File: config.mk
export PLATFORM = ihp-sg13g2
export DESIGN_NAME = inst_fetch_unit
export DESIGN_NICKNAME = d
export VERILOG_FILES = /design/src/rtl/inst_fetch_unit_pkg.sv /design/src/rtl/fetch_buf.sv /design/src/rtl/inst_fetch_unit.sv
export SDC_FILE = /design/constraint.sdc
export NUM_CORES = 1
export LEC_CHECK = 0
export BUFFER_PORTS_ARGS = -buffer_cell sg13g2_buf_4
export CAP_MARGIN = 20
export CORE_UTILIZATION = 45
export DETAILED_ROUTE_END_ITERATION = 8
export GPL_TIMING_DRIVEN = 0
export PLACE_DENSITY = 0.65
export SLEW_MARGIN = 20
export SYNTH_ARGS = -nofsm -noshare
export SYNTH_HDL_FRONTEND = slang
export SYNTH_SLANG_ARGS = --single-unit
export TNS_END_PERCENT = 100
File: constraint.sdc
create_clock -name clk -period 2.1 [get_ports clk]
set_clock_uncertainty 0.1 [all_clocks]
set_input_delay 0.105 -clock clk [delete_from_list [all_inputs] [get_ports clk]]
set_output_delay 0.105 -clock clk [all_outputs]
set_load 0.1 [all_outputs]
File: src/rtl/inst_fetch_unit_pkg.sv
// Shared widths, fetch FSM encodings and word-address helpers for the fetch stage.
// Addresses are byte addresses; everything downstream compares 30-bit word numbers.
package inst_fetch_unit_pkg;

    localparam int INST_W = 32;
    localparam int ADDR_W = 32;
    localparam int WORD_W = ADDR_W - 2;

    localparam logic [0:0] IFETCH_IDLE = 1'b0;
    localparam logic [0:0] IFETCH_WAIT = 1'b1;

    typedef logic [WORD_W-1:0] word_t;

    function automatic word_t word_of(input logic [ADDR_W-1:0] addr);
        return addr[ADDR_W-1:2];
    endfunction

    function automatic logic [ADDR_W-1:0] word_addr(input word_t w);
        return {w, 2'b00};
    endfunction

endpackage

File: src/rtl/fetch_buf.sv
// Single-entry tagged instruction buffer; combinational hit against the current PC word.
// Write wins over clear in the same cycle; no backpressure, always accepts.
module fetch_buf
    import inst_fetch_unit_pkg::*;
#(
    parameter logic [WORD_W-1:0] RESET_WORD = '0
) (
    input  logic              clk,
    input  logic              rst,
    input  logic [WORD_W-1:0] pc_word,
    input  logic              wr_en,
    input  logic [WORD_W-1:0] wr_word,
    input  logic [INST_W-1:0] wr_data,
    input  logic              clr,
    output logic              hit,
    output logic [INST_W-1:0] data
);

    logic              buf_v;
    logic [WORD_W-1:0] buf_tag;
    logic [INST_W-1:0] buf_data;

    always_ff @(posedge clk) begin
        if (rst) begin
            buf_v    <= 1'b0;
            buf_tag  <= RESET_WORD;
            buf_data <= '0;
        end else if (wr_en) begin
            buf_v    <= 1'b1;
            buf_tag  <= wr_word;
            buf_data <= wr_data;
        end else if (clr) begin
            buf_v    <= 1'b0;
        end
    end

    assign hit  = buf_v & (buf_tag == pc_word);
    assign data = buf_data;

endmodule

File: src/rtl/inst_fetch_unit.sv
// Fetch stage: PC -> req/ack instruction memory with PC+4 prefetch and a one-entry hold buffer.
// Miss seen in t -> im_req in t+1, bypass delivery on ack; hold keeps the response buffered.
module inst_fetch_unit
    import inst_fetch_unit_pkg::*;
#(
    parameter logic [ADDR_W-1:0] RESET_TAG = 32'h0000_0000
) (
    input  logic              clk,
    input  logic              rst,
    input  logic [ADDR_W-1:0] pc,
    input  logic              hold,
    output logic [INST_W-1:0] inst,
    output logic              inst_valid,
    output logic              pc_ena,
    output logic              im_req,
    output logic [ADDR_W-1:0] im_addr,
    input  logic              im_ack,
    input  logic [INST_W-1:0] im_rdata,
    output logic [31:0]       fetch_count,
    output logic [31:0]       stall_count
);

    logic [0:0]  state;
    word_t       req_word;
    word_t       pc_word;
    logic        out_v;
    logic        buf_hit;
    logic [INST_W-1:0] buf_data;
    logic        byp_hit;
    logic        store;
    logic        store_match;
    logic        clr;
    logic        free;
    logic        issue_pf;
    logic        issue_dm;
    logic        pc_lsb_unused;

    assign pc_word       = word_of(pc);
    assign pc_lsb_unused = ^pc[1:0];
    assign out_v         = (state == IFETCH_WAIT);
    assign im_req        = out_v;
    assign im_addr       = word_addr(req_word);

    assign byp_hit    = out_v & im_ack & (req_word == pc_word);
    assign inst_valid = buf_hit | byp_hit;
    assign inst       = buf_hit ? buf_data : (byp_hit ? im_rdata : '0);
    assign pc_ena     = inst_valid & ~hold;

    // A bypassed response is only dropped when it is what the core actually took.
    assign store       = out_v & im_ack & ~(byp_hit & pc_ena & ~buf_hit);
    assign store_match = store & (req_word == pc_word);
    assign clr         = pc_ena & buf_hit;

    assign free     = ~out_v | im_ack;
    assign issue_pf = free & pc_ena;
    assign issue_dm = free & ~pc_ena & ~inst_valid & ~store_match;

    fetch_buf #(
        .RESET_WORD (RESET_TAG[ADDR_W-1:2])
    ) u_fetch_buf (
        .clk     (clk),
        .rst     (rst),
        .pc_word (pc_word),
        .wr_en   (store),
        .wr_word (req_word),
        .wr_data (im_rdata),
        .clr     (clr),
        .hit     (buf_hit),
        .data    (buf_data)
    );

    always_ff @(posedge clk) begin
        if (rst) begin
            state    <= IFETCH_IDLE;
            req_word <= '0;
        end else if (issue_pf) begin
            state    <= IFETCH_WAIT;
            req_word <= pc_word + word_t'(1);
        end else if (issue_dm) begin
            state    <= IFETCH_WAIT;
            req_word <= pc_word;
        end else if (im_ack) begin
            state    <= IFETCH_IDLE;
        end
    end

    always_ff @(posedge clk) begin
        if (rst) begin
            fetch_count <= '0;
            stall_count <= '0;
        end else begin
            if (pc_ena)
                fetch_count <= fetch_count + 32'd1;
            if (~inst_valid & ~hold)
                stall_count <= stall_count + 32'd1;
        end
    end

endmodule
==> summary.txt, run 1 <==
Core area: 35930 µm²
Post-Layout Cell Count: 1631
Total routed wirelength: 46.42 mm
Commonest non-fill, non-tap cell in the layout: buf_4
Die Wd: 225.6 µm
Clk sinks: 158
Vias: 9237
Metal3 WL: 19.88 mm
Slew Viols, Final: 0
Synthesized flop and latch total: 158
Most frequent cells in the layout: buf_4 (159), tiehi (158), dfrbpq_1 (143)
IO Pins: 199
Final hold vios: 0
Crit path time final: 2270 ps
Ys Warns: 1
Drt wl/cell: 28.46 µm
Tap cells: 0
Number of port buffers: 175
Seq/Total Area, Yosys: 47.35%
HPWL Detailed: 33.09 mm
Vias in the first global route: 9124
DR iter-0 viols: 629
Share of layout cells above drive strength 1: 25.32%
Synth Area per Inst: 15.44 µm²
Multi-input logic area: 7771 µm²
WHS: 28.50 ps
Wire length on Metal4: 2.746 mm
Pre-CTS setup slack: -777.9 ps
Crit. End Element: primary output
Number of diodes: 0
# DRC: 0
Mapped Area: 16350 µm²
Netlist cell types: 34
Die Height: 225.6 µm
Initial antenna violation count: 0
Complex-gate fraction of the synthesized area: 9.679%
Starting density of the core: 45.50%
H-tree Lvls: 5
Worst slew pin tran: 338.8 ps
Final ANT Viol Nets: 0
Largest family of logic cells by synthesized area: simple AND/OR/NAND/NOR gates
CP startpoint kind: flip-flop
Post-synthesis mux area share: 0.1110%
Buf/Inv on CP: 6
Layout Area Growth over Synthesis: 57.73%
Clock Tree Buf Depth: 3
Number of cells produced by synthesis: 1059
Layout Nets: 1694
Critical path type: flip-flop to primary output
First-pass GRT wire length: 66.89 mm
CTS Buf Count: 49
Failing checks: max-fanout violations, negative setup slack
Setup ws final: -169.5 ps
Worst-path clk slew: 30 ps
R2R depth: 16
Setup_tns: -6576 ps
Total gr overflow: 0
Die ar.: 50890 µm²
Cell count along the critical path: 11
Overall Global Routing Usage: 11.54%
Hold Path Class: input pin to flip-flop
Worst Setup SP: u_fetch_buf.buf_tag[28]$_SDFFE_PP0P_
CTS tree: done
Period utilisation layout: 108.1%
VDD IR max: 0.01783 V
Max-cap violations: 0
Top delay family on crit path: buffers and inverters
Register area: 7767 µm²
Worst Path Arrival: 2060 ps
Clock Latency Late Sink: 370 ps
Static leakage: 890.8 nW
PwrDens: 325.7 nW/µm²
Slowest cell on crit path: nand4_1
Final Setup Violations: 111
Largest stage delay, worst path: 250 ps
Number of vias per cell: 5.663
Fmax: 440.6 MHz
Largest net degree at the start of global routing: 17
Max-fanout violation count: 1
R2r startpoint: req_word[27]$_SDFFE_PP0P_
Main synth FF type: dfrbpq_1
Crit path top cell by count: buf_8
Xor/xnor share of the synthesized area: 11.99%
Pre-antenna DRT Iters: 5
Crit path to: inst[7]
Root buffer cell: buf_8
Placed cells: 1453
Status: complete, but fails checks
Worst R2R Setup Slack: -130 ps
RSZ-0062 raised after global routing: true
Capturing point of the worst reg2reg path: im_req$_SDFFE_PP0P_
Rows: 50
Worst Path Required: 1890 ps
Fin util: 71.77%
Layout fillers: 1561
Max-slew headroom: 86.49%
Simple-Gate Fraction of Synth Area: 23.82%
Crit path max fanout: 8
Metal2 Routed Length: 23.70 mm
CP cell instances: xnor2_1 > nand4_1 > nor4_2 > nand3_1 > buf_2 > buf_8 > buf_16 > buf_8 > buf_16 > o21ai_1 > buf_8
GPL Wtd Cong: 0.5369
-- report_power, final --
part | switching, mW | total [mW] | internal [mW]
combinational | 0.477 | 0.797 | 0.320
clock | 1.07 | 3.36 | 2.29
sequential | 0.0558 | 4.24 | 4.19
-- registers in the layout (all words and copies together), names as in the netlist --
signal / flops
fetch_count: 32
stall_count: 32
u_fetch_buf.data: 32
req_word: 30
u_fetch_buf.buf_tag: 30
im_req: 1
u_fetch_buf.buf_v: 1
-- tightest hold or removal path, stage by stage --
cell and delay (ps):
buf_8 60, or2_1 70, a21oi_1 60, a21o_1 80
a21oi_1 60
-- layout make-up --
class	instances	area share [%]
clock inverters	2	0.04222
repair buffers	362	23.15
clock buffers	54	5.975
inverters	51	1.147
flip-flops and latches	158	30.13
multi-input cells	757	30.14
plain buffers	87	4.919
tie cells	160	4.504
-- worst min-delay path by stage --
stage | cells past startpoint | from | end
5_1_grt | 5 | pc[8] | req_word[8]$_SDFFE_PP0P_
6_report | 5 | pc[2] | req_word[1]$_SDFFE_PP0P_
2_1_floorplan | 2 | pc[7] | req_word[5]$_SDFFE_PP0P_
4_1_cts | 5 | pc[8] | req_word[8]$_SDFFE_PP0P_
3_3_place_gp | 3 | im_rdata[21] | u_fetch_buf.data[21]$_SDFFE_PP0P_
3_5_place_dp | 3 | im_rdata[14] | u_fetch_buf.data[14]$_SDFFE_PP0P_
-- what timing repair did --
action | in CTS | in global routing
resized for setup | 172 | 134
pin swaps | 33 | 76
hold buffers | 65 | 0
setup endpoints to repair | 166 | 157
setup buffers | 33 | 36
endpoints found under the hold margin | 63 | 0
-- cells by family after synthesis --
group | after synthesis
AO/OA/AOI/OAI | 173
XOR/XNOR | 135
buffers and inverters | 142
flip-flops | 158
multiplexers | 1
other | 2
AND/OR/NAND/NOR | 448
-- synth_stat cells, types with 13 or more instances --
library cell  count  area share, %
a21oi_1         100            5.6
buf_1            58            2.6
buf_2            16           0.89
buf_4            13            1.2
dfrbpq_1        158             47
inv_1            49            1.6
nand2_1         153            6.8
nand3_1          67            3.7
nand4_1          39            2.6
nor2_1           97            4.3
nor3_1           15           0.83
nor4_1           19            1.3
o21ai_1          69            3.8
xnor2_1          81            7.2
xor2_1           54            4.8
-- per-layer routing --
layer	vias up	track usage [%]	part of all wire, %
Metal1	4646	-	-
Metal2	4225	28.95	51
Metal3	360	17.97	43
Metal4	6	0.4308	5.9
Metal5	-	0	0.22
-- stage by stage --
step / cell area, µm² / power [mW]
2_1_floorplan: 17520 / 4.663
3_3_place_gp: 20060 / 4.885
3_5_place_dp: 20500 / 4.909
4_1_cts: 24650 / 8.349
5_1_grt: 25780 / 8.618
6_report: 25780 / 8.398
No activity file was read; power rests on OpenSTA's default activity.
==> inputs of run 2 (changes only) <==
Settings changed: REMOVE_ABC_BUFFERS set to 1.
==> summary.txt, run 2 (synthesis results as in run 1) <==
Number of vias per cell: 5.590
RSZ-0062 raised after global routing: true
Crit path top cell by count: buf_16
# DRC: 0
R2r startpoint: req_word[21]$_SDFFE_PP0P_
Placed Area: 20200 µm²
Combinational share of power: 10.4%
DR iter-0 viols: 663
Worst Path Required: 1890 ps
Max-slew headroom: 85.74%
Worst Path Arrival: 2070 ps
Clock Tree Buf Depth: 3
IO Pins: 199
Layout Nets: 1699
Post-route cell area: 26430 µm²
Crit. End Element: primary output
PwrDens: 318.8 nW/µm²
Hold Crit Start: im_ack
Slew Viols, Final: 0
CTS tree: done
Final Setup Violations: 150
H-tree Lvls: 5
Drt wl/cell: 27.97 µm
Setup_tns: -11250 ps
GPL Wtd Cong: 0.5062
HPWL Detailed: 31.07 mm
Pre-antenna DRT Iters: 5
Die Height: 225.6 µm
First-pass GRT wire length: 67.68 mm
Tap cells: 0
Worst Setup SP: req_word[21]$_SDFFE_PP0P_
Clk sinks: 158
Crit path max fanout: 4
Die ar.: 50890 µm²
Number of port buffers: 194
Initial antenna violation count: 0
Setup ws final: -170.3 ps
Switching portion of total power: 19.02%
Rows: 50
Root buffer cell: buf_8
Max-fanout violation count: 1
Share of layout cells above drive strength 1: 32.37%
Internal Power: 6.823 mW
Clock power share: 39.2%
Core area: 35930 µm²
Largest stage delay, worst path: 250 ps
Most frequent cells in the layout: buf_4 (163), tiehi (158), dfrbpq_1 (138)
Vias: 9117
Period utilisation layout: 108.1%
Worst slew pin tran: 357.5 ps
Vias in the first global route: 9279
CTS Buf Count: 49
Commonest non-fill, non-tap cell in the layout: buf_4
Clock Latency Late Sink: 370 ps
Overall Global Routing Usage: 11.59%
Total gr overflow: 0
Buf/Inv on CP: 10
Critical path type: flip-flop to primary output
Final hold vios: 0
Hold Path Class: input pin to flip-flop
Layout Area Growth over Synthesis: 61.67%
Slowest cell on crit path: and4_2
Die Wd: 225.6 µm
VDD IR max: 0.007905 V
CP cell instances: xnor2_1 > nand4_1 > nor4_2 > and4_2 > buf_8 > nor2_2 > buf_8 > inv_8 > buf_16 > nand2_2 > buf_8 > inv_8 > buf_16 > buf_16 > buf_16 > buf_16
Switching pwr: 1.603 mW
Static leakage: 867.1 nW
Final ANT Viol Nets: 0
Top delay family on crit path: buffers and inverters
CP startpoint kind: flip-flop
Number of diodes: 0
Layout fillers: 1506
Status: complete, but fails checks
Fmax: 440.5 MHz
Largest net degree at the start of global routing: 17
Crit path time final: 2270 ps
Max-cap violations: 0
Power share of the sequential group: 50.4%
Starting density of the core: 45.50%
Total routed wirelength: 45.62 mm
Failing checks: max-fanout violations, negative setup slack
Pre-CTS setup slack: -1712 ps
Worst-path clk slew: 30 ps
[run 2: changes by cell type in the layout (fill, tap and decap cells not counted), sizes merged]
cell	delta
buf	+2
dlygate4sd3	-2
[run 2: final timing paths]
kind              cells past startpoint                                 to  slack (ps)
setup / recovery                     16                             pc_ena        -170
hold / removal                        4          req_word[14]$_SDFFE_PP0P_          50
setup reg to reg                     19       fetch_count[13]$_SDFFE_PP0P_        -150
hold reg to reg                       2  u_fetch_buf.data[28]$_SDFFE_PP0P_         190
[run 2: what timing repair did]
action,in CTS,in global routing
pin swaps,96,57
resized for setup,317,148
endpoints found under the setup margin,164,165
hold buffers,63,0
setup buffers,93,34
hold endpoints to repair,63,0
[run 2: layer usage]
| metal | wire length [µm] | up-vias | global-route usage (%) |
|---|---|---|---|
| Metal5 | 31 | - | 0 |
| Metal4 | 2073 | 6 | 0.4135 |
| Metal3 | 20080 | 261 | 18.37 |
| Metal2 | 23440 | 4197 | 28.67 |
| Metal1 | - | 4653 | - |
[run 2: layout make-up]
cell class,count,area [µm²],share of cell area [%]
flip-flops and latches,158,7777,29.43
inverters,51,303.0,1.147
clock inverters,2,10.89,0.04119
repair buffers,454,7486,28.33
tie cells,160,1161,4.394
multi-input cells,757,8185,30.97
clock buffers,49,1504,5.692
[run 2: power by group through the flow]
stage | sequential, mW | clock [mW] | combinational, mW
2_1_floorplan | 4.40 | 0 | 0.201
3_3_place_gp | 4.26 | 0 | 0.599
3_5_place_dp | 4.26 | 0 | 0.625
4_1_cts | 4.24 | 3.32 | 0.821
5_1_grt | 4.25 | 3.47 | 0.933
6_report | 4.24 | 3.30 | 0.879
[run 2: stage by stage]
step,utilization [%],instances,power (mW),hold slack (ps)
2_1_floorplan,-,1126,4.600,57.72
5_1_grt,73.56,1631,8.651,32.77
4_1_cts,71.22,1617,8.381,0.2037
3_5_place_dp,56.23,1422,4.890,183.9
3_3_place_gp,54.17,1320,4.862,183.2
6_report,73.56,1631,8.426,45.30
[run 2: worst reg2reg max path: cells and delay by family, from the launching register on]
kind                      cells  stage delay [ps]
and+or+nand+nor               7              830
xor gates and xnor gates      2              270
DFF                           1              240
buffers and inverters        10              700
